This run uses the IHP SG13G2 PDK with a modified .lib file. The gates' delay, capacitance and power values were changed, so the results differ from those of the original IHP SG13G2. The other PDK files (.lef, .gds, wire RC) are unchanged.

[src/rtl/alu_issue_decoder_pkg.sv]
// Shared ALU definitions: operand width, ALU operation codes, opcode/funct
// constants and the skid-buffer state type used by the issue decoder.
package alu_issue_decoder_pkg;

  localparam int WORD_WIDTH    = 32;
  localparam int ALUCtrl_WIDTH = 5;

  // ALU operation codes presented to the EX stage
  typedef enum logic [ALUCtrl_WIDTH-1:0] {
    ALU_ADD   = 5'd0,
    ALU_SUB   = 5'd1,
    ALU_ADDU  = 5'd2,
    ALU_SUBU  = 5'd3,
    ALU_SLL   = 5'd4,
    ALU_SRL   = 5'd5,
    ALU_SRA   = 5'd6,
    ALU_AND   = 5'd7,
    ALU_OR    = 5'd8,
    ALU_XOR   = 5'd9,
    ALU_NOR   = 5'd10,
    ALU_ADDI  = 5'd11,
    ALU_ADDIU = 5'd12,
    ALU_ANDI  = 5'd13,
    ALU_LUI   = 5'd14,
    ALU_ORI   = 5'd15,
    ALU_SLTI  = 5'd16,
    ALU_SLTIU = 5'd17,
    ALU_XORI  = 5'd18
  } alu_ctrl_e;

  // Primary opcodes (instr[31:26])
  localparam logic [5:0] OP_RTYPE = 6'b000000;
  localparam logic [5:0] OP_ADDI  = 6'b001000;
  localparam logic [5:0] OP_ADDIU = 6'b001001;
  localparam logic [5:0] OP_SLTI  = 6'b001010;
  localparam logic [5:0] OP_SLTIU = 6'b001011;
  localparam logic [5:0] OP_ANDI  = 6'b001100;
  localparam logic [5:0] OP_ORI   = 6'b001101;
  localparam logic [5:0] OP_XORI  = 6'b001110;
  localparam logic [5:0] OP_LUI   = 6'b001111;

  // R-type function codes (instr[5:0])
  localparam logic [5:0] FN_SLL  = 6'b000000;
  localparam logic [5:0] FN_SRL  = 6'b000010;
  localparam logic [5:0] FN_SRA  = 6'b000011;
  localparam logic [5:0] FN_ADD  = 6'b100000;
  localparam logic [5:0] FN_ADDU = 6'b100001;
  localparam logic [5:0] FN_SUB  = 6'b100010;
  localparam logic [5:0] FN_SUBU = 6'b100011;
  localparam logic [5:0] FN_AND  = 6'b100100;
  localparam logic [5:0] FN_OR   = 6'b100101;
  localparam logic [5:0] FN_XOR  = 6'b100110;
  localparam logic [5:0] FN_NOR  = 6'b100111;

  // Occupancy of the two-entry skid buffer
  typedef enum logic [1:0] {
    S_EMPTY = 2'd0,
    S_ONE   = 2'd1,
    S_TWO   = 2'd2
  } skid_state_e;

endpackage

[src/rtl/alu_ctrl_decode.sv]
// Pure combinational instruction decoder: ALU code, destination register,
// write enable and illegal-instruction flag.
module alu_ctrl_decode
  import alu_issue_decoder_pkg::*;
(
  input  logic [31:0]              instr,
  output logic [ALUCtrl_WIDTH-1:0] alu_ctrl,
  output logic [4:0]               dest,
  output logic                     wen,
  output logic                     illegal
);

  logic [5:0] opcode;
  logic [5:0] funct;

  assign opcode = instr[31:26];
  assign funct  = instr[5:0];

  // Map opcode/funct to an ALU code; anything unrecognised is illegal
  always_comb begin
    alu_ctrl = ALU_ADD;
    illegal  = 1'b0;
    if (opcode == OP_RTYPE) begin
      unique case (funct)
        FN_ADD:  alu_ctrl = ALU_ADD;
        FN_SUB:  alu_ctrl = ALU_SUB;
        FN_ADDU: alu_ctrl = ALU_ADDU;
        FN_SUBU: alu_ctrl = ALU_SUBU;
        FN_SLL:  alu_ctrl = ALU_SLL;
        FN_SRL:  alu_ctrl = ALU_SRL;
        FN_SRA:  alu_ctrl = ALU_SRA;
        FN_AND:  alu_ctrl = ALU_AND;
        FN_OR:   alu_ctrl = ALU_OR;
        FN_XOR:  alu_ctrl = ALU_XOR;
        FN_NOR:  alu_ctrl = ALU_NOR;
        default: illegal  = 1'b1;
      endcase
    end else begin
      unique case (opcode)
        OP_ADDI:  alu_ctrl = ALU_ADDI;
        OP_ADDIU: alu_ctrl = ALU_ADDIU;
        OP_ANDI:  alu_ctrl = ALU_ANDI;
        OP_LUI:   alu_ctrl = ALU_LUI;
        OP_ORI:   alu_ctrl = ALU_ORI;
        OP_SLTI:  alu_ctrl = ALU_SLTI;
        OP_SLTIU: alu_ctrl = ALU_SLTIU;
        OP_XORI:  alu_ctrl = ALU_XORI;
        default:  illegal  = 1'b1;
      endcase
    end
  end

  // R-type writes rd, I-type writes rt; register 0 is never written
  assign dest = (opcode == OP_RTYPE) ? instr[15:11] : instr[20:16];
  assign wen  = !illegal && (dest != 5'd0);

endmodule

[src/rtl/alu_issue_decoder.sv]
// ALU issue stage: decodes an instruction, captures its operands and holds
// the result in a two-entry skid buffer in front of the EX stage.
module alu_issue_decoder #(
  parameter int WORD_WIDTH = alu_issue_decoder_pkg::WORD_WIDTH,
  parameter int CNT_WIDTH  = 16
) (
  input  logic                  clk,
  input  logic                  rst,
  input  logic                  flush,
  input  logic                  in_valid,
  output logic                  in_ready,
  input  logic [31:0]           in_instr,
  input  logic [WORD_WIDTH-1:0] in_rs_val,
  input  logic [WORD_WIDTH-1:0] in_rt_val,
  output logic                  out_valid,
  input  logic                  out_ready,
  output logic [alu_issue_decoder_pkg::ALUCtrl_WIDTH-1:0] out_alu_ctrl,
  output logic [WORD_WIDTH-1:0] out_a,
  output logic [WORD_WIDTH-1:0] out_b,
  output logic [15:0]           out_imm1,
  output logic [4:0]            out_imm2,
  output logic [4:0]            out_dest,
  output logic                  out_wen,
  output logic                  out_illegal,
  output logic [CNT_WIDTH-1:0]  illegal_cnt
);

  import alu_issue_decoder_pkg::*;

  // One buffered entry: ctrl, a, b, imm1, imm2, dest, wen, illegal
  localparam int ENTRY_W = ALUCtrl_WIDTH + 2 * WORD_WIDTH + 16 + 5 + 5 + 2;

  logic [ALUCtrl_WIDTH-1:0] dec_alu_ctrl;
  logic [4:0]               dec_dest;
  logic                     dec_wen;
  logic                     dec_illegal;

  alu_ctrl_decode u_decode (
    .instr    (in_instr),
    .alu_ctrl (dec_alu_ctrl),
    .dest     (dec_dest),
    .wen      (dec_wen),
    .illegal  (dec_illegal)
  );

  skid_state_e          state_reg;
  logic [ENTRY_W-1:0]   head_reg;
  logic [ENTRY_W-1:0]   skid_reg;
  logic                 out_valid_reg;
  logic                 in_ready_reg;
  logic [CNT_WIDTH-1:0] illegal_cnt_reg;

  logic               in_fire;
  logic               out_fire;
  logic [ENTRY_W-1:0] new_entry;

  assign in_fire  = in_valid && in_ready_reg;
  assign out_fire = out_valid_reg && out_ready;

  assign new_entry = {dec_alu_ctrl, in_rs_val, in_rt_val, in_instr[15:0],
                      in_instr[10:6], dec_dest, dec_wen, dec_illegal};

  // Skid-buffer FSM with registered handshakes; head_reg is always the
  // oldest entry, so the presented outputs come straight from a register
  always_ff @(posedge clk) begin
    if (rst) begin
      state_reg       <= S_EMPTY;
      head_reg        <= '0;
      skid_reg        <= '0;
      out_valid_reg   <= 1'b0;
      in_ready_reg    <= 1'b1;
      illegal_cnt_reg <= '0;
    end else begin
      if (in_fire && dec_illegal && !flush && (illegal_cnt_reg != {CNT_WIDTH{1'b1}})) begin
        illegal_cnt_reg <= illegal_cnt_reg + 1'b1;
      end
      if (flush) begin
        state_reg     <= S_EMPTY;
        out_valid_reg <= 1'b0;
        in_ready_reg  <= 1'b1;
      end else begin
        case (state_reg)
          S_EMPTY: begin
            if (in_fire) begin
              head_reg      <= new_entry;
              state_reg     <= S_ONE;
              out_valid_reg <= 1'b1;
            end
          end
          S_ONE: begin
            if (in_fire && out_fire) begin
              head_reg <= new_entry;
            end else if (in_fire) begin
              skid_reg     <= new_entry;
              state_reg    <= S_TWO;
              in_ready_reg <= 1'b0;
            end else if (out_fire) begin
              state_reg     <= S_EMPTY;
              out_valid_reg <= 1'b0;
            end
          end
          S_TWO: begin
            if (out_fire) begin
              head_reg     <= skid_reg;
              state_reg    <= S_ONE;
              in_ready_reg <= 1'b1;
            end
          end
          default: begin
            state_reg     <= S_EMPTY;
            out_valid_reg <= 1'b0;
            in_ready_reg  <= 1'b1;
          end
        endcase
      end
    end
  end

  assign in_ready    = in_ready_reg;
  assign out_valid   = out_valid_reg;
  assign illegal_cnt = illegal_cnt_reg;
  assign {out_alu_ctrl, out_a, out_b, out_imm1, out_imm2,
          out_dest, out_wen, out_illegal} = head_reg;

endmodule

[config.mk]
export PLATFORM = ihp-sg13g2
export DESIGN_NAME = alu_issue_decoder
export DESIGN_NICKNAME = d
export VERILOG_FILES = /design/src/rtl/alu_issue_decoder_pkg.sv /design/src/rtl/alu_ctrl_decode.sv /design/src/rtl/alu_issue_decoder.sv
export SDC_FILE = /design/constraint.sdc
export NUM_CORES = 1
export LEC_CHECK = 0
export BUFFER_PORTS_ARGS = -buffer_cell sg13g2_buf_1
export CAP_MARGIN = 10
export CORE_UTILIZATION = 34
export DETAILED_ROUTE_END_ITERATION = 10
export GPL_ROUTABILITY_DRIVEN = 0
export LIB_FILES = /design/modified/sg13g2_stdcell_typ_1p20V_25C.lib
export PLACE_DENSITY = 0.61
export SLEW_MARGIN = 20
export SYNTH_ARGS = -nofsm -noshare
export SYNTH_HDL_FRONTEND = slang
export SYNTH_HIERARCHICAL = 1
export SYNTH_SLANG_ARGS = --single-unit
[constraint.sdc]
create_clock -name clk -period 1.69 [get_ports clk]
set_input_delay 0.169 -clock clk [delete_from_list [all_inputs] [get_ports clk]]
set_output_delay 0.169 -clock clk [all_outputs]
set_load 0.1 [all_outputs]
[ihp-sg13g2_excerpts/config.mk]
# Some lines of ihp-sg13g2/config.mk
# The design's config.mk overrides what is set with ?=.
export DONT_USE_CELLS += \
sg13g2_lgcp_1 \
sg13g2_sighold \
sg13g2_slgcp_1 \
sg13g2_dfrbp_2
export MIN_ROUTING_LAYER    ?= Metal2
export MAX_ROUTING_LAYER    ?= Metal5
[ihp-sg13g2_excerpts/tech.lef]
# Some lines of ihp-sg13g2/lef/sg13g2_tech.lef
LAYER Metal2
  TYPE ROUTING ;
  DIRECTION VERTICAL ;
  PITCH 0.48 ;
  WIDTH 0.20 ;
END Metal2
LAYER Metal3
  TYPE ROUTING ;
  DIRECTION HORIZONTAL ;
  PITCH 0.42 ;
  WIDTH 0.20 ;
END Metal3
LAYER Metal4
  TYPE ROUTING ;
  DIRECTION VERTICAL ;
  PITCH 0.48 ;
  WIDTH 0.20 ;
END Metal4
LAYER Metal5
  TYPE ROUTING ;
  DIRECTION HORIZONTAL ;
  PITCH 0.42 ;
  WIDTH 0.20 ;
END Metal5
# Some lines of ihp-sg13g2/lef/sg13g2_stdcell.lef
SITE CoreSite
  CLASS CORE ;
  SIZE 0.48 BY 3.78 ;
END CoreSite
[ihp-sg13g2_excerpts/setRC.tcl]
# Some lines of ihp-sg13g2/setRC.tcl
# kohm/um and pF/um, for estimates until the routed wires are extracted.
set_layer_rc -layer Metal2 -resistance 2.53519E-03 -capacitance 1.69121E-04
set_layer_rc -layer Metal3 -resistance 1.54329E-03 -capacitance 1.82832E-04
set_layer_rc -layer Metal4 -resistance 6.31424E-04 -capacitance 1.66454E-04
set_layer_rc -layer Metal5 -resistance 6.84051E-04 -capacitance 8.57431E-05
set_wire_rc -signal -resistance 2.07259E-03 -capacitance 1.73072E-04
set_wire_rc -clock -resistance 2.48603E-03 -capacitance 1.44812E-04
[ihp-sg13g2_excerpts/modified/cells.lib]
/* modified .lib: these are not the original PDK's values */
/* Excerpt of the modified library that the flow read. It holds, for a selection of cell families,
   the type with the most total area after synthesis of the first run. It also covers part of the
   worst setup path after layout of the first run. Some of that path's arcs have their delay table,
   with only the index points near the path's slews and loads. Of an arc's conditions, only those
   that set its delay on the path are kept. The other tables are samples, cut to their first index
   points. Other cells, attributes and tables are omitted. */
/* /design/modified/sg13g2_stdcell_typ_1p20V_25C.lib (modified) */
library (sg13g2_stdcell_typ_1p20V_25C) {
  delay_model : table_lookup;
  capacitive_load_unit (1,pf);
  leakage_power_unit : "1pW";
  time_unit : "1ns";
  voltage_unit : "1V";
  nom_voltage : 1.2;
  power_lut_template (POWER_7x7ds1) {
    variable_1 : input_transition_time;
    variable_2 : total_output_net_capacitance;
  }
  lu_table_template (TIMING_DELAY_7x7ds1) {
    variable_1 : input_net_transition;
    variable_2 : total_output_net_capacitance;
  }
  power_lut_template (passive_POWER_7x1ds1) {
    variable_1 : input_transition_time;
  }
  cell (sg13g2_a221oi_1) {
    area : 14.5152;
    cell_leakage_power : 176.799;
    pin (Y) {
      direction : "output";
      function : "!((A1*A2)+(B1*B2)+C1)";
      timing () {
        related_pin : "B1";
        timing_sense : negative_unate;
        timing_type : combinational;
        when : "(A1 * !A2 * B2 * !C1)";
        cell_fall (TIMING_DELAY_7x7ds1) {
          index_1 ("0.0186, 0.0966, 0.174");
          index_2 ("0.001, 0.0234, 0.039");
          values ( \
            "0.0274192, 0.0843258, 0.122986", \
            "0.0463411, 0.10972, 0.148646", \
            "0.0583859, 0.132132, 0.173072" \
          );
        }
      }
    }
    pin (A1) {
      direction : "input";
      capacitance : 0.00361919;
      rise_capacitance : 0.00358832;
      fall_capacitance : 0.00365006;
    }
    pin (A2) {
      direction : "input";
      capacitance : 0.00366301;
      rise_capacitance : 0.00372193;
      fall_capacitance : 0.00360411;
    }
    pin (B1) {
      direction : "input";
      capacitance : 0.00356793;
      rise_capacitance : 0.00355778;
      fall_capacitance : 0.00357808;
    }
    pin (B2) {
      direction : "input";
      capacitance : 0.00368512;
      rise_capacitance : 0.003764;
      fall_capacitance : 0.00360625;
    }
    pin (C1) {
      direction : "input";
      capacitance : 0.0034842;
      rise_capacitance : 0.00357871;
      fall_capacitance : 0.00338968;
    }
  }
  cell (sg13g2_and2_1) {
    area : 9.072;
    cell_leakage_power : 122.473;
    pin (X) {
      direction : "output";
      function : "(A*B)";
      timing () {
        related_pin : "A";
        timing_sense : positive_unate;
        timing_type : combinational;
        cell_rise (TIMING_DELAY_7x7ds1) {
          index_1 ("0.0186, 0.0966, 0.174");
          index_2 ("0.001, 0.0234, 0.039");
          values ( \
            "0.0430934, 0.0878033, 0.11621", \
            "0.0640167, 0.109359, 0.137717", \
            "0.0777472, 0.123627, 0.152131" \
          );
        }
      }
    }
    pin (A) {
      direction : "input";
      capacitance : 0.00289852;
      rise_capacitance : 0.00290058;
      fall_capacitance : 0.00289644;
    }
    pin (B) {
      direction : "input";
      capacitance : 0.00289118;
      rise_capacitance : 0.00295203;
      fall_capacitance : 0.00283032;
    }
  }
  cell (sg13g2_buf_1) {
    area : 7.2576;
    cell_leakage_power : 163.269;
    pin (X) {
      direction : "output";
      function : "A";
      timing () {
        related_pin : "A";
        timing_sense : positive_unate;
        timing_type : combinational;
        cell_rise (TIMING_DELAY_7x7ds1) {
          index_1 ("0.0186, 0.0966, 0.174");
          index_2 ("0.039, 0.0648, 0.108");
          values ( \
            "0.0953346, 0.138491, 0.210581", \
            "0.115725, 0.158814, 0.231014", \
            "0.128606, 0.171767, 0.243871" \
          );
        }
      }
    }
    pin (A) {
      direction : "input";
      capacitance : 0.00344035;
      rise_capacitance : 0.00348495;
      fall_capacitance : 0.00339576;
    }
  }
  cell (sg13g2_dfrbpq_1) {
    area : 48.9888;
    cell_leakage_power : 484.99;
    pin (Q) {
      direction : "output";
      function : "IQ";
      timing () {
        related_pin : "CLK";
        timing_sense : non_unate;
        timing_type : rising_edge;
        cell_rise (TIMING_DELAY_7x7ds1) {
          index_1 ("0.0186, 0.0966");
          index_2 ("0.0234, 0.039");
          values ( \
            "0.132934, 0.158923", \
            "0.155821, 0.18188" \
          );
        }
      }
    }
    pin (CLK) {
      direction : "input";
      capacitance : 0.00326822;
      rise_capacitance : 0.00350383;
      fall_capacitance : 0.00299334;
      internal_power () {
        rise_power (passive_POWER_7x1ds1) {
          index_1 ("0.0186, 0.0966");
          values ( \
            "0.017233, 0.0166304" \
          );
        }
      }
    }
    pin (D) {
      direction : "input";
      capacitance : 0.00167515;
      rise_capacitance : 0.00166325;
      fall_capacitance : 0.00168707;
    }
    pin (RESET_B) {
      direction : "input";
      capacitance : 0.00600226;
      rise_capacitance : 0.00601398;
      fall_capacitance : 0.00599249;
    }
    ff (IQ,IQN) {
      clear : "RESET_B'";
      clocked_on : "CLK";
      next_state : "D";
    }
  }
  cell (sg13g2_inv_1) {
    area : 5.4432;
    cell_leakage_power : 90.0946;
    pin (Y) {
      direction : "output";
      function : "!(A)";
      timing () {
        related_pin : "A";
        timing_sense : negative_unate;
        timing_type : combinational;
        cell_rise (TIMING_DELAY_7x7ds1) {
          index_1 ("0.0186, 0.0966");
          index_2 ("0.001, 0.0234, 0.039");
          values ( \
            "0.0170687, 0.0704644, 0.106354", \
            "0.0330617, 0.105725, 0.143044" \
          );
        }
      }
    }
    pin (A) {
      direction : "input";
      capacitance : 0.00367034;
      rise_capacitance : 0.00373658;
      fall_capacitance : 0.00360411;
    }
  }
  cell (sg13g2_mux2_1) {
    area : 18.144;
    cell_leakage_power : 204.461;
    pin (X) {
      direction : "output";
      function : "(!S*A0)+(S*A1)";
      timing () {
        related_pin : "S";
        timing_sense : negative_unate;
        timing_type : combinational;
        when : "(A0 * !A1)";
        cell_fall (TIMING_DELAY_7x7ds1) {
          index_1 ("0.0966, 0.174");
          index_2 ("0.001, 0.0234");
          values ( \
            "0.0997554, 0.138038", \
            "0.112094, 0.150309" \
          );
        }
      }
      internal_power () {
        related_pin : "S";
        rise_power (POWER_7x7ds1) {
          index_1 ("0.0186, 0.0966, 0.174");
          index_2 ("0.001, 0.0234, 0.039");
          values ( \
            "0.0144321, 0.0150372, 0.0150809", \
            "0.0142868, 0.0148613, 0.0149542", \
            "0.0142372, 0.0146991, 0.0147971" \
          );
        }
      }
    }
    pin (A0) {
      direction : "input";
      capacitance : 0.00308641;
      rise_capacitance : 0.00313354;
      fall_capacitance : 0.00303927;
    }
    pin (A1) {
      direction : "input";
      capacitance : 0.00320192;
      rise_capacitance : 0.00324886;
      fall_capacitance : 0.00315498;
    }
    pin (S) {
      direction : "input";
      capacitance : 0.00560584;
      rise_capacitance : 0.00565721;
      fall_capacitance : 0.00555447;
    }
  }
  cell (sg13g2_nand2_1) {
    area : 7.2576;
    cell_leakage_power : 98.3072;
    pin (Y) {
      direction : "output";
      function : "!(A*B)";
      internal_power () {
        related_pin : "B";
        rise_power (POWER_7x7ds1) {
          index_1 ("0.0186, 0.0966, 0.174");
          index_2 ("0.001, 0.0234, 0.039");
          values ( \
            "0.00241687, 0.00259967, 0.00256909", \
            "0.00222786, 0.00243101, 0.00243744", \
            "0.002372, 0.0023546, 0.00240058" \
          );
        }
      }
    }
    pin (A) {
      direction : "input";
      capacitance : 0.0041846;
      rise_capacitance : 0.00424508;
      fall_capacitance : 0.00412412;
    }
    pin (B) {
      direction : "input";
      capacitance : 0.00431827;
      rise_capacitance : 0.00448924;
      fall_capacitance : 0.00414729;
    }
  }
  cell (sg13g2_nand2b_1) {
    area : 9.072;
    pin (Y) {
      direction : "output";
      function : "!(!A_N*B)";
      timing () {
        related_pin : "A_N";
        timing_sense : positive_unate;
        timing_type : combinational;
        cell_rise (TIMING_DELAY_7x7ds1) {
          index_1 ("0.0186, 0.0966");
          index_2 ("0.001, 0.0234, 0.039, 0.0648");
          values ( \
            "0.0338584, 0.0764159, 0.104705, 0.151554", \
            "0.0555367, 0.0984653, 0.126875, 0.173678" \
          );
        }
      }
    }
    pin (A_N) {
      direction : "input";
      capacitance : 0.00325116;
      rise_capacitance : 0.00329454;
      fall_capacitance : 0.00320778;
    }
    pin (B) {
      direction : "input";
      capacitance : 0.00438679;
      rise_capacitance : 0.00455838;
      fall_capacitance : 0.00421521;
    }
  }
  cell (sg13g2_nor2_1) {
    area : 7.2576;
    cell_leakage_power : 68.8265;
    pin (Y) {
      direction : "output";
      function : "!(A+B)";
      timing () {
        related_pin : "B";
        timing_sense : negative_unate;
        timing_type : combinational;
        cell_rise (TIMING_DELAY_7x7ds1) {
          index_1 ("0.0186, 0.0966");
          index_2 ("0.001, 0.0234");
          values ( \
            "0.028355, 0.134307", \
            "0.0466546, 0.16255" \
          );
        }
      }
    }
    pin (A) {
      direction : "input";
      capacitance : 0.00374004;
      rise_capacitance : 0.00370498;
      fall_capacitance : 0.00377509;
    }
    pin (B) {
      direction : "input";
      capacitance : 0.00359044;
      rise_capacitance : 0.00368111;
      fall_capacitance : 0.00349977;
    }
  }
  cell (sg13g2_o21ai_1) {
    area : 9.072;
    cell_leakage_power : 113.976;
    pin (Y) {
      direction : "output";
      function : "!((A1+A2)*B1)";
      timing () {
        related_pin : "A1";
        timing_sense : negative_unate;
        timing_type : combinational;
        cell_rise (TIMING_DELAY_7x7ds1) {
          index_1 ("0.0186, 0.0966");
          index_2 ("0.001, 0.0234");
          values ( \
            "0.0441154, 0.147594", \
            "0.0629299, 0.168981" \
          );
        }
      }
    }
    pin (A1) {
      direction : "input";
      capacitance : 0.00472017;
      rise_capacitance : 0.00484985;
      fall_capacitance : 0.00459049;
    }
    pin (A2) {
      direction : "input";
      capacitance : 0.00467684;
      rise_capacitance : 0.00493856;
      fall_capacitance : 0.00441512;
    }
    pin (B1) {
      direction : "input";
      capacitance : 0.00449348;
      rise_capacitance : 0.00461947;
      fall_capacitance : 0.0043675;
    }
  }
  cell (sg13g2_or2_1) {
    area : 9.072;
    cell_leakage_power : 98.8097;
    pin (X) {
      direction : "output";
      function : "(A+B)";
      timing () {
        related_pin : "A";
        timing_sense : positive_unate;
        timing_type : combinational;
        cell_rise (TIMING_DELAY_7x7ds1) {
          index_1 ("0.0186, 0.0966");
          index_2 ("0.001, 0.0234");
          values ( \
            "0.0310017, 0.0672876", \
            "0.0514417, 0.0880154" \
          );
        }
      }
    }
    pin (A) {
      direction : "input";
      capacitance : 0.00350563;
      rise_capacitance : 0.00349221;
      fall_capacitance : 0.00351903;
    }
    pin (B) {
      direction : "input";
      capacitance : 0.00326191;
      rise_capacitance : 0.00333552;
      fall_capacitance : 0.00318828;
    }
  }
  cell (sg13g2_tiehi) {
    area : 7.2576;
    cell_leakage_power : 92.3251;
    pin (L_HI) {
      direction : "output";
      function : "1";
    }
  }
  cell (sg13g2_xnor2_1) {
    area : 14.5152;
    cell_leakage_power : 175.29;
    pin (Y) {
      direction : "output";
      function : "!(A^B)";
      timing () {
        related_pin : "A";
        timing_sense : non_unate;
        timing_type : combinational;
        cell_rise (TIMING_DELAY_7x7ds1) {
          index_1 ("0.0186, 0.0966");
          index_2 ("0.001, 0.0234");
          values ( \
            "0.0310058, 0.106257", \
            "0.0467045, 0.124592" \
          );
        }
      }
    }
    pin (A) {
      direction : "input";
      capacitance : 0.00832025;
      rise_capacitance : 0.00836937;
      fall_capacitance : 0.00827113;
    }
    pin (B) {
      direction : "input";
      capacitance : 0.0075307;
      rise_capacitance : 0.00756222;
      fall_capacitance : 0.00749917;
    }
  }
}
Results with the modified .lib:
# Use of the excerpt's cells after synthesis of the first run
# synth_cell_usage
lib_cell	count	area_um2
dfrbpq_1	204	9993.7
mux2_1	97	1760.0
nand2_1	191	1386.2
a221oi_1	95	1378.9
nor2_1	112	812.9
buf_1	90	653.2
inv_1	109	593.3
o21ai_1	13	117.9
nand2b_1	8	72.6
and2_1	6	54.4
or2_1	6	54.4
xnor2_1	2	29.0
tiehi	1	7.3
other types (15)	184	1837.9
total	1118	18751.7

# Cell delays on the worst setup path of the routed design of the first run
# Extracted parasitics: loads include the wires, and delays are computed at the effective capacitance, not at the whole load.
# layout_launch
path_kind	register to register
launch_clk_at_ns	0.1949
# layout_arcs
lib_cell	arc	edge_in_out	wire_delay_in_ns	input_slew_ns	output_load_pF	arc_delay_ns	out_arrival_ns
dfrbpq_1	CLK to Q	rise to rise	0.0000	0.0166	0.0354	0.1521	0.3469
nand2b_1	A_N to Y	rise to rise	0.0007	0.0894	0.0282	0.1050	0.4526
buf_1	A to X	rise to rise	0.0003	0.0828	0.0506	0.1309	0.5838
buf_1	A to X	rise to rise	0.0013	0.1266	0.0572	0.1505	0.7356
buf_1	A to X	rise to rise	0.0010	0.1423	0.0609	0.1592	0.8959
buf_1	A to X	rise to rise	0.0013	0.1513	0.0601	0.1594	1.0567
mux2_1	S to X	rise to fall	0.0003	0.1494	0.0049	0.1148	1.1718
nor2_1	B to Y	fall to rise	0.0000	0.0230	0.0054	0.0501	1.2220
a221oi_1	B1 to Y	rise to fall	0.0000	0.0507	0.0036	0.0422	1.2642
# layout_capture
t_arrival_ns	1.2643
required_time_ns	1.8075
path_slack_ns	0.5432

Results with the modified .lib:
==> results of run 1 <==
## critical path, delay by kind of cell, from the launching register on
| kind | cells | cell delay [ns] |
|---|---|---|
| flops | 1 | 0.15 |
| mux | 1 | 0.11 |
| compound gates | 1 | 0.04 |
| simple gates | 2 | 0.16 |
| buf+inv | 4 | 0.60 |
## per-layer routing
metal | up-vias | part of all wire (%)
Metal4 | 0 | 1.3
Metal3 | 65 | 44
Metal1 | 4733 | -
Metal2 | 3879 | 55
Metal5 | - | 0
## synth_stat cells
cell      number
nand4_1        4
o21ai_1       13
nand3_1       10
a21o_1         6
a21oi_1      107
tiehi          1
or2_1          6
nor4_1         8
and4_1         1
or3_1          3
and2_1         6
nand3b_1       2
mux2_1        97
a221oi_1      95
nor2_1       112
nor4_2         3
nor2b_1       14
dfrbpq_1     204
nand2b_1       8
mux2_2         5
inv_1        109
nand2_1      191
buf_2          7
a22oi_1        2
nor3_1        11
buf_1         90
or3_2          1
xnor2_1        2
## through the flow
step                total power, mW  utilization (%)  hold slack, ns  setup slack, ns
finish                        17.08            43.37         0.08008           0.5433
global route                  17.45            43.37         0.04545           0.3901
CTS                           17.17            43.37         0.04903           0.4830
detailed placement            12.17            40.78          0.1727           0.4641
global placement              12.16            40.78          0.1703           0.4886
floorplan                     11.81                -          0.1663           0.7292
## power by group through the flow
stage / combinational [mW] / sequential, mW / clock [mW]
global placement: 1.46 / 10.7 / 0
CTS: 1.46 / 10.7 / 5.04
detailed placement: 1.46 / 10.7 / 0
finish: 1.46 / 10.7 / 4.96
global route: 1.56 / 10.7 / 5.22
floorplan: 0.590 / 11.2 / 0
## final cells by class
cell class,count,area [um2],area share (%)
Tie cell,204,1481,6.321
Inverter,109,593.3,2.533
Clock buffer,33,1388,5.926
Sequential cell,204,9994,42.66
Clock inverter,1,10.89,0.04648
Timing Repair Buffer,343,2517,10.74
Multi-Input combinational cell,707,7441,31.77
## worst paths after layout
| path | start | to | slack (ns) | depth (start not counted) |
|---|---|---|---|---|
| hold reg to reg | skid_reg[60] | skid_reg[60] | 0.17 | 2 |
| setup / recovery | state_reg[0] | head_reg[19] | 0.54 | 8 |
| hold / removal | in_rs_val[12] | skid_reg[72] | 0.08 | 3 |
| setup reg to reg | state_reg[0] | head_reg[19] | 0.54 | 8 |
## cells by family (layout without fill, tap and decap cells)
group	after synthesis	in the layout
simple gates	380	380
xor+xnor	2	2
buf+inv	206	486
mux	102	102
flops	204	204
other cells	1	204
compound gates	223	223
==> impl_metrics.csv, run 1 <==
group,metric,value,unit
status,status,"complete, no violations",
pwr,switching_power,2.896,mW
timing,max-slew-margin-rel,80.61,%
global_routing,grt_start_max_net_pins,9,
worst_setup_path,critPathSlowestCell,"buf_1",
yosys,yosys.area_share.simple,15.93,%
yosys,synth.area.top_cells,"dfrbpq_1 (53%), mux2_1 (9.4%), nand2_1 (7.4%)",
yosys,synth_xor_area_share,0.1548,%
global_routing,grt_pass1_wl,62760,um
layout,final_cell_mix,"buf_1 (336), dfrbpq_1 (204), tiehi (204)",
die,fp-row-count,61,
global_routing,grt_overflow,0,
placement,place_inst,1567,
worst_setup_path,cp.required,1.81,ns
route,wl_metal2,22540,um
route,wl_metal3,17760,um
die,die_w,269.8,um
pwr,total_leakage_power,3060,nW
global_routing,grt_use_total,7.241,%
yosys,synth_comb_area_leader,"simple AND/OR/NAND/NOR gates",
timing,setup_violations,0,
timing,tightest_slew,0.4862,ns
global_routing,top_usage_layer,"Metal2",
placement,dp_hpwl,32680,um
yosys,ys_ff_latch,204,
clocking,htree_levels,2,
worst_setup_path,crit_arrival,1.26,ns
clocking,clock_sinks,204,
route,detail_route.wl_per_cell,25.50,um
pwr,netSwitchingFraction,16.96,%
worst_setup_path,cp-start-kind,"flip-flop",
yosys,synth_area_per_cell,16.77,um2
pwr,vdd.ir_drop.worst,8.651,mV
job,maxCapViolCount,0,
pwr,combPwrFrac,8.5,%
min_path,min_path_type,"in -> reg",
route,drt_pass1_iterations,4,
timing,drv_fanout,0,
die,tap_cells,0,
global_routing,grt_util_metal2,18.32,%
clocking,cts_root_buf,"buf_8",
pwr,power.density,729.1,mW/mm2
layout,fillers,3329,
layout,final_nets,1701,
yosys,synth_area_leader_cell,"dfrbpq_1",
timing,finalHoldViolations,0,
clocking,postCtsHoldBufs,0,
pwr,p_int,14.18,mW
die,placeableCoreArea,0.05401,mm2
route,finalWirelength,40820,um
yosys,yosys.area.top_type_share,53.29,%
route,ant_nets,0,
die,io_pins,216,
layout,area_delta_synth_final,24.92,%
clocking,cts-resized-gates,0,
timing,fin_crit_sh,67.85,%
yosys,synth_compound_area_share,13.68,%
die,die_h,269.8,um
placement,io_buffer_count,210,
pwr,clock_power_share,29.1,%
route,drt-initial-drc-count,316,
global_routing,antenna_found_initial,0,
timing,tns,0,ns
global_routing,use_metal3,11.33,%
worst_setup_path,end_kind,"flip-flop",
global_routing,grtUsagemetal4,0,%
die,start_util,34.72,%
pwr,p_seq_share,62.4,%
route,wl_metal4,522,um
layout,diodes,0,
yosys,yosysWarnings,4,
placement,place_area,0.02203,mm2
global_routing,grt_pass1_vias,9145,
layout,final_area,0.02342,mm2
timing,slew_violations,0,
yosys,seq_area_frac_synth,53.29,%
clocking,cts_tree,"done",
worst_setup_path,path_cells,"nand2b_1, buf_1, buf_1, buf_1, buf_1, mux2_1, nor2_1, a221oi_1",
worst_setup_path,cp_common_cell,"buf_1",
worst_setup_path,cpPeakStageDelay,0.16,ns
yosys,synthMuxAreaShare,9.918,%
clocking,clk_path_buf_depth,3,
timing,max_freq,872.0,MHz
die,dieArea,0.07282,mm2
route,via_per_inst,5.420,
timing,finalCriticalPeriod,1.147,ns
layout,layout_commonest_cell,"buf_1",
yosys,synthCells,1118,
route,via_count,8677,
clocking,postCtsSetupRepairBufs,0,
clocking,cts_made_buffers,31,
worst_setup_path,crit_type,"reg -> reg",
clocking,clock_latency,0.20,ns
worst_setup_path,path_max_fanout,8,
timing,clock_skew,0.005952,ns
yosys,syn_area,0.01875,mm2
layout,drive_above_1_share,3.123,%
timing,rsz0062_at_grt,"false",
layout,finalNonFillerCells,1601,
clocking,path_clk_slew,0.02,ns
route,drc,0,
yosys,synth_cell_types,28,
No activity file was read; power rests on OpenSTA's default activity.
==> inputs of run 2 (changes only) <==
--- a/config.mk
+++ b/config.mk
@@ -5,6 +5,7 @@
 export SDC_FILE = /design/constraint.sdc
 export NUM_CORES = 1
 export LEC_CHECK = 0
+export ABC_AREA = 1
 export BUFFER_PORTS_ARGS = -buffer_cell sg13g2_buf_1
 export CAP_MARGIN = 10
 export CORE_UTILIZATION = 34
==> constraint.sdc (replaced) <==
create_clock -name clk -period 1.1 [get_ports clk]
set_input_delay 0.11 -clock clk [delete_from_list [all_inputs] [get_ports clk]]
set_output_delay 0.11 -clock clk [all_outputs]
set_load 0.1 [all_outputs]
Results with the modified .lib:
==> impl_metrics.csv, run 2 <==
group,metric,value,unit
global_routing,grt_overflow,0,
pwr,p_int,21.94,mW
layout,drive_above_1_share,5.680,%
min_path,min_path_cells,3,
route,drt_pass1_iterations,5,
worst_setup_path,worstReg2RegEnd,"illegal_cnt[15]",
pwr,clock_power_share,28.5,%
pwr,total_leakage_power,2908,nW
pwr,netSwitchingFraction,17.92,%
worst_setup_path,r2r_start,"illegal_cnt[1]",
global_routing,antenna_found_initial,0,
worst_setup_path,cp.required,1.23,ns
yosys,synth_area_per_cell,15.01,um2
layout,finalNonFillerCells,1743,
route,wl_metal2,19750,um
yosys,ys_ff_latch,204,
die,io_pins,216,
die,start_util,34.69,%
timing,drv_fanout,0,
layout,fillers,3242,
timing,setup_violations,0,
layout,final_nets,1843,
yosys,syn_area,0.01813,mm2
timing,max_freq,975.7,MHz
global_routing,grt_pass1_wl,59240,um
timing,tns,0,ns
die,fp-row-count,60,
timing,fin_crit_sh,93.17,%
die,placeableCoreArea,0.05225,mm2
worst_setup_path,crit_arrival,1.15,ns
timing,clock_skew,0.006885,ns
route,wl_metal3,17380,um
layout,layout_commonest_cell,"buf_1",
placement,pre_cts_slack,-0.01044,ns
pwr,p_seq_share,62.0,%
worst_setup_path,crit_type,"reg -> reg",
yosys,synth_area_leader_cell,"dfrbpq_1",
timing,fin_ws,0.07511,ns
min_path,hold_end,"skid_reg[80]",
route,wl_metal4,728,um
clocking,cts-resized-gates,0,
pwr,combPwrFrac,9.4,%
layout,diodes,0,
clocking,clock_latency,0.20,ns
timing,finalHoldViolations,0,
die,dieArea,0.07071,mm2
yosys,synthCells,1208,
worst_setup_path,path_max_fanout,5,
yosys,netlist_top_cells_count,"o21ai_1 (253), a21oi_1 (237), dfrbpq_1 (204)",
die,die_h,265.9,um
route,via_per_inst,5.181,
yosys,synth_cell_types,27,
placement,place_inst,1704,
route,ant_nets,0,
min_path,hp-start,"in_rs_val[20]",
timing,max-slew-margin-rel,88.50,%
clocking,path_clk_slew,0.02,ns
yosys,seq_area_frac_synth,55.13,%
clocking,cts_made_buffers,31,
timing,tightest_slew,0.2883,ns
worst_setup_path,end_kind,"flip-flop",
route,finalWirelength,37860,um
pwr,vdd.ir_drop.worst,11.49,mV
global_routing,grt_pass1_vias,9305,
route,detail_route.wl_per_cell,21.72,um
status,status,"complete, no violations",
clocking,clock_sinks,204,
route,drc,0,
clocking,cts_root_buf,"buf_8",
pwr,switching_power,4.790,mW
worst_setup_path,cp-start-kind,"flip-flop",
pwr,power.density,1144,mW/mm2
yosys,synthFlopType,"dfrbpq_1",
die,tap_cells,0,
worst_setup_path,r2r_cells,11,
yosys,yosysWarnings,4,
layout,area_delta_synth_final,28.90,%
clocking,htree_levels,2,
die,die_w,265.9,um
timing,slew_violations,0,
route,via_count,9030,
yosys,yosys.area.top_type_share,55.13,%
global_routing,grt_use_total,6.963,%
placement,io_buffer_count,210,
job,maxCapViolCount,0,
yosys,yosysMostFrequentCell,"o21ai_1",
clocking,clk_path_buf_depth,3,
clocking,cts_tree,"done",
worst_setup_path,r2r_slack,0.08,ns
placement,dp_hpwl,30610,um
route,drt-initial-drc-count,383,
global_routing,grt_start_max_net_pins,9,
yosys,synth.area.top_cells,"dfrbpq_1 (55%), o21ai_1 (13%), a21oi_1 (12%)",
layout,final_cell_mix,"buf_1 (346), o21ai_1 (253), a21oi_1 (236)",
min_path,min_path_type,"in -> reg",
timing,finalCriticalPeriod,1.025,ns
-- run 2: changes by cell type in the layout (fill, tap and decap cells not counted), sizes merged, moves of 58 or more --
cell    before  now
nand2      191  106
a21oi      107  238
o21ai       13  253
inv        110  185
a221oi      95    0
nor2       112   54
mux2       102    1
-- run 2: area by class of cell --
| cell class | instances | area, um2 | share of cell area [%] |
|---|---|---|---|
| sequential | 204 | 10000 | 42.81 |
| multi-input combinational | 728 | 6447 | 27.59 |
| timing repair buffer | 389 | 3030 | 12.97 |
| tie | 204 | 1481 | 6.336 |
| clock buffer | 33 | 1388 | 5.940 |
| inverter | 184 | 1007 | 4.310 |
| clock inverter | 1 | 10.89 | 0.04659 |
-- run 2: cell families after synthesis --
kind of cell / after synthesis / synth area share, %
AO/OA/AOI/OAI: 494 / 24.78
buffers and inverters: 275 / 9.318
AND/OR/NAND/NOR: 227 / 10.15
flip-flops: 204 / 55.13
XOR/XNOR: 6 / 0.4804
multiplexers: 1 / 0.1001
other: 1 / 0.04004
-- run 2: power groups by stage --
stage	Combinational [mW]	Sequential [mW]	Clock [mW]
3_5_place_dp	2.53	16.7	0
5_1_grt	2.71	16.6	8.03
3_3_place_gp	2.52	16.7	0
4_1_cts	2.54	16.6	7.75
2_1_floorplan	0.913	17.6	0
6_report	2.52	16.6	7.63
-- run 2: per-stage QoR --
stage | util, % | power [mW] | instance area, um2 | hold WS, ns
floorplan | - | 18.51 | 19630 | 0.1709
global placement | 41.97 | 19.17 | 21930 | 0.1724
detailed placement | 41.97 | 19.19 | 21930 | 0.1739
CTS | 44.64 | 26.87 | 23330 | 0.02080
global route | 44.72 | 27.35 | 23370 | 0.02759
finish | 44.72 | 26.73 | 23370 | 0.04961
-- run 2: how the worst max path moves through the flow --
stage / start / endpoint / depth (start not counted)
6_report: illegal_cnt[1] / illegal_cnt[15] / 11
2_1_floorplan: illegal_cnt[1] / illegal_cnt[15] / 10
3_5_place_dp: in_instr[29] / illegal_cnt[15] / 15
5_1_grt: illegal_cnt[1] / illegal_cnt[3] / 13
4_1_cts: illegal_cnt[1] / illegal_cnt[3] / 12
3_3_place_gp: in_instr[28] / illegal_cnt[15] / 12
-- run 2: what timing repair did --
action | 4_1_cts | 5_1_grt
hold buffers | 0 | 0
setup buffers | 0 | 5
endpoints found under the hold margin | 0 | 0
setup endpoints to repair | 0 | 14
-- run 2: metal layers --
layer / vias up / part of all wire [%] / GRT usage, %
Metal4: 0 / 1.9 / 0.1828
Metal2: 3912 / 52 / 16.42
Metal3: 121 / 46 / 11.68
Metal5: - / 0 / 0
Metal1: 4997 / - / -
-- run 2: critical path: stages, from the launching register on --
cell and delay, ns:
dfrbpq_2 0.13, nand3_1 0.08, nor2b_2 0.07, nand4_1 0.07, buf_2 0.06, nor2b_2 0.04, nand4_1 0.11, nor2b_2 0.10
nand4_1 0.15, nor2_2 0.08, nor2_1 0.04, nor2_2 0.03
==> inputs of run 3 (changes only) <==
--- a/config.mk
+++ b/config.mk
@@ -8,11 +8,13 @@
 export ABC_AREA = 1
 export BUFFER_PORTS_ARGS = -buffer_cell sg13g2_buf_1
 export CAP_MARGIN = 10
+export CELL_PAD_IN_SITES_DETAIL_PLACEMENT = 1
+export CELL_PAD_IN_SITES_GLOBAL_PLACEMENT = 2
 export CORE_UTILIZATION = 34
 export DETAILED_ROUTE_END_ITERATION = 10
 export GPL_ROUTABILITY_DRIVEN = 0
 export LIB_FILES = /design/modified/sg13g2_stdcell_typ_1p20V_25C.lib
-export PLACE_DENSITY = 0.61
+export PLACE_DENSITY = 0.86
 export SLEW_MARGIN = 20
 export SYNTH_ARGS = -nofsm -noshare
 export SYNTH_HDL_FRONTEND = slang
Results with the modified .lib:
==> impl_metrics.csv, run 3 (synthesis results as in run 2) <==
group,metric,value,unit
timing,finalHoldViolations,0,
route,drt-initial-drc-count,315,
timing,timing.hold.ws,0.05101,ns
die,fp-row-count,60,
die,start_util,34.69,%
worst_setup_path,end_kind,"flip-flop",
worst_setup_path,crit_arrival,1.15,ns
clocking,cts_made_buffers,31,
timing,tightest_slew,0.2926,ns
layout,area_delta_synth_final,29.76,%
min_path,min_path_type,"in -> reg",
timing,setup_violations,0,
placement,pre_cts_slack,-0.008808,ns
die,dieArea,0.07071,mm2
route,drt_pass1_iterations,6,
layout,drive_above_1_share,5.876,%
timing,finalCriticalPeriod,1.031,ns
route,drc,0,
timing,fin_crit_sh,93.69,%
clocking,cts_tree,"done",
timing,rsz0062_at_grt,"true",
die,placeableCoreArea,0.05225,mm2
clocking,path_clk_slew,0.02,ns
placement,dp_hpwl,33240,um
die,die_h,265.9,um
global_routing,antenna_found_initial,0,
global_routing,grt_pass1_wl,64070,um
pwr,vdd.ir_drop.worst,21.57,mV
route,wl_metal2,22060,um
clocking,postCtsHoldBufs,0,
global_routing,grt_use_total,7.518,%
die,tap_cells,0,
pwr,total_leakage_power,2626,nW
layout,diodes,0,
route,wl_metal3,18260,um
die,io_pins,216,
route,finalWirelength,40790,um
worst_setup_path,cp-start-kind,"flip-flop",
worst_setup_path,crit_type,"reg -> reg",
clocking,cts_root_buf,"buf_8",
timing,max-slew-margin-rel,88.33,%
route,via_per_inst,5.179,
pwr,power.density,1138,mW/mm2
pwr,power,26.76,mW
placement,io_buffer_count,210,
die,die_w,265.9,um
status,status,"complete, no violations",
global_routing,grt_overflow,0,
global_routing,grt_start_max_net_pins,9,
layout,final_nets,1853,
clocking,clock_latency,0.20,ns
worst_setup_path,path_max_fanout,8,
layout,layout_commonest_cell,"buf_1",
global_routing,grt_pass1_vias,9897,
route,via_count,9079,
timing,clock_skew,0.007380,ns
clocking,clk_path_buf_depth,3,
layout,fillers,3798,
clocking,clock_sinks,204,
route,wl_metal4,464,um
clocking,htree_levels,2,
worst_setup_path,cp.required,1.22,ns
job,maxCapViolCount,0,
timing,drv_fanout,0,
timing,max_freq,970.3,MHz
route,ant_nets,0,
route,detail_route.wl_per_cell,23.27,um
layout,final_cell_mix,"buf_1 (356), o21ai_1 (253), a21oi_1 (235)",
timing,slew_violations,0,
timing,fin_ws,0.06941,ns
-- run 3: cell count changes in the layout (fill, tap and decap cells not counted), sizes merged --
| cell | delta |
|---|---|
| buf | +10 |
-- run 3: metal layers --
| metal | global-route usage [%] | vias to the layer above | share of wire (%) |
|---|---|---|---|
| Metal4 | 0.1402 | 2 | 1.1 |
| Metal1 | - | 5023 | - |
| Metal5 | 0 | - | 0.0049 |
| Metal3 | 12.29 | 69 | 45 |
| Metal2 | 18.20 | 3985 | 54 |
-- run 3: final timing paths --
check / startpoint / to / slack [ns] / depth (start not counted)
min: in_rs_val[22] / head_reg[82] / 0.05 / 3
max reg2reg: illegal_cnt[0] / illegal_cnt[2] / 0.07 / 11
max: illegal_cnt[0] / illegal_cnt[2] / 0.07 / 11
min reg2reg: head_reg[81] / head_reg[81] / 0.17 / 2
-- run 3: power breakdown --
| part | internal (mW) | switching (mW) | total (mW) |
|---|---|---|---|
| Combinational | 0.607 | 1.95 | 2.55 |
| Clock | 4.89 | 2.73 | 7.63 |
| Sequential | 16.5 | 0.126 | 16.6 |
-- run 3: critical path, cell delays in order, from the launching register on --
cell and delay (ns):
dfrbpq_2 0.11, nand3_1 0.08, nor2b_2 0.07, nand4_1 0.11, nor2b_2 0.08, nand4_1 0.10
nor2b_2 0.10, nand4_1 0.08, buf_4 0.07, nand2_2 0.07, nand2_1 0.05, a21oi_1 0.04
-- run 3: repair_timing --
| action | 4_1_cts | 5_1_grt |
|---|---|---|
| setup buffers | 0 | 8 |
| gates resized for setup | 0 | 6 |
| endpoints found under the setup margin | 0 | 46 |
-- run 3: final cells by class --
type                            instances  area [um2]  area share, %
Timing Repair Buffer                  399        3170          13.48
Clock buffer                           33        1388          5.901
Clock inverter                          1       10.89        0.04628
Tie cell                              204        1481          6.294
Inverter                              184        1007          4.281
Sequential cell                       204       10000          42.53
Multi-Input combinational cell        728        6463          27.48
-- run 3: through the flow --
stage / instances / instance area (um2) / TNS [ns] / util, %
floorplan: 1411 / 19630 / -0.1797 / -
finish: 1753 / 23520 / 0 / 45.01
CTS: 1745 / 23440 / 0 / 44.86
detailed placement: 1711 / 22050 / -0.008808 / 42.19
global route: 1753 / 23520 / -0.3387 / 45.01
global placement: 1710 / 22040 / 0 / 42.17
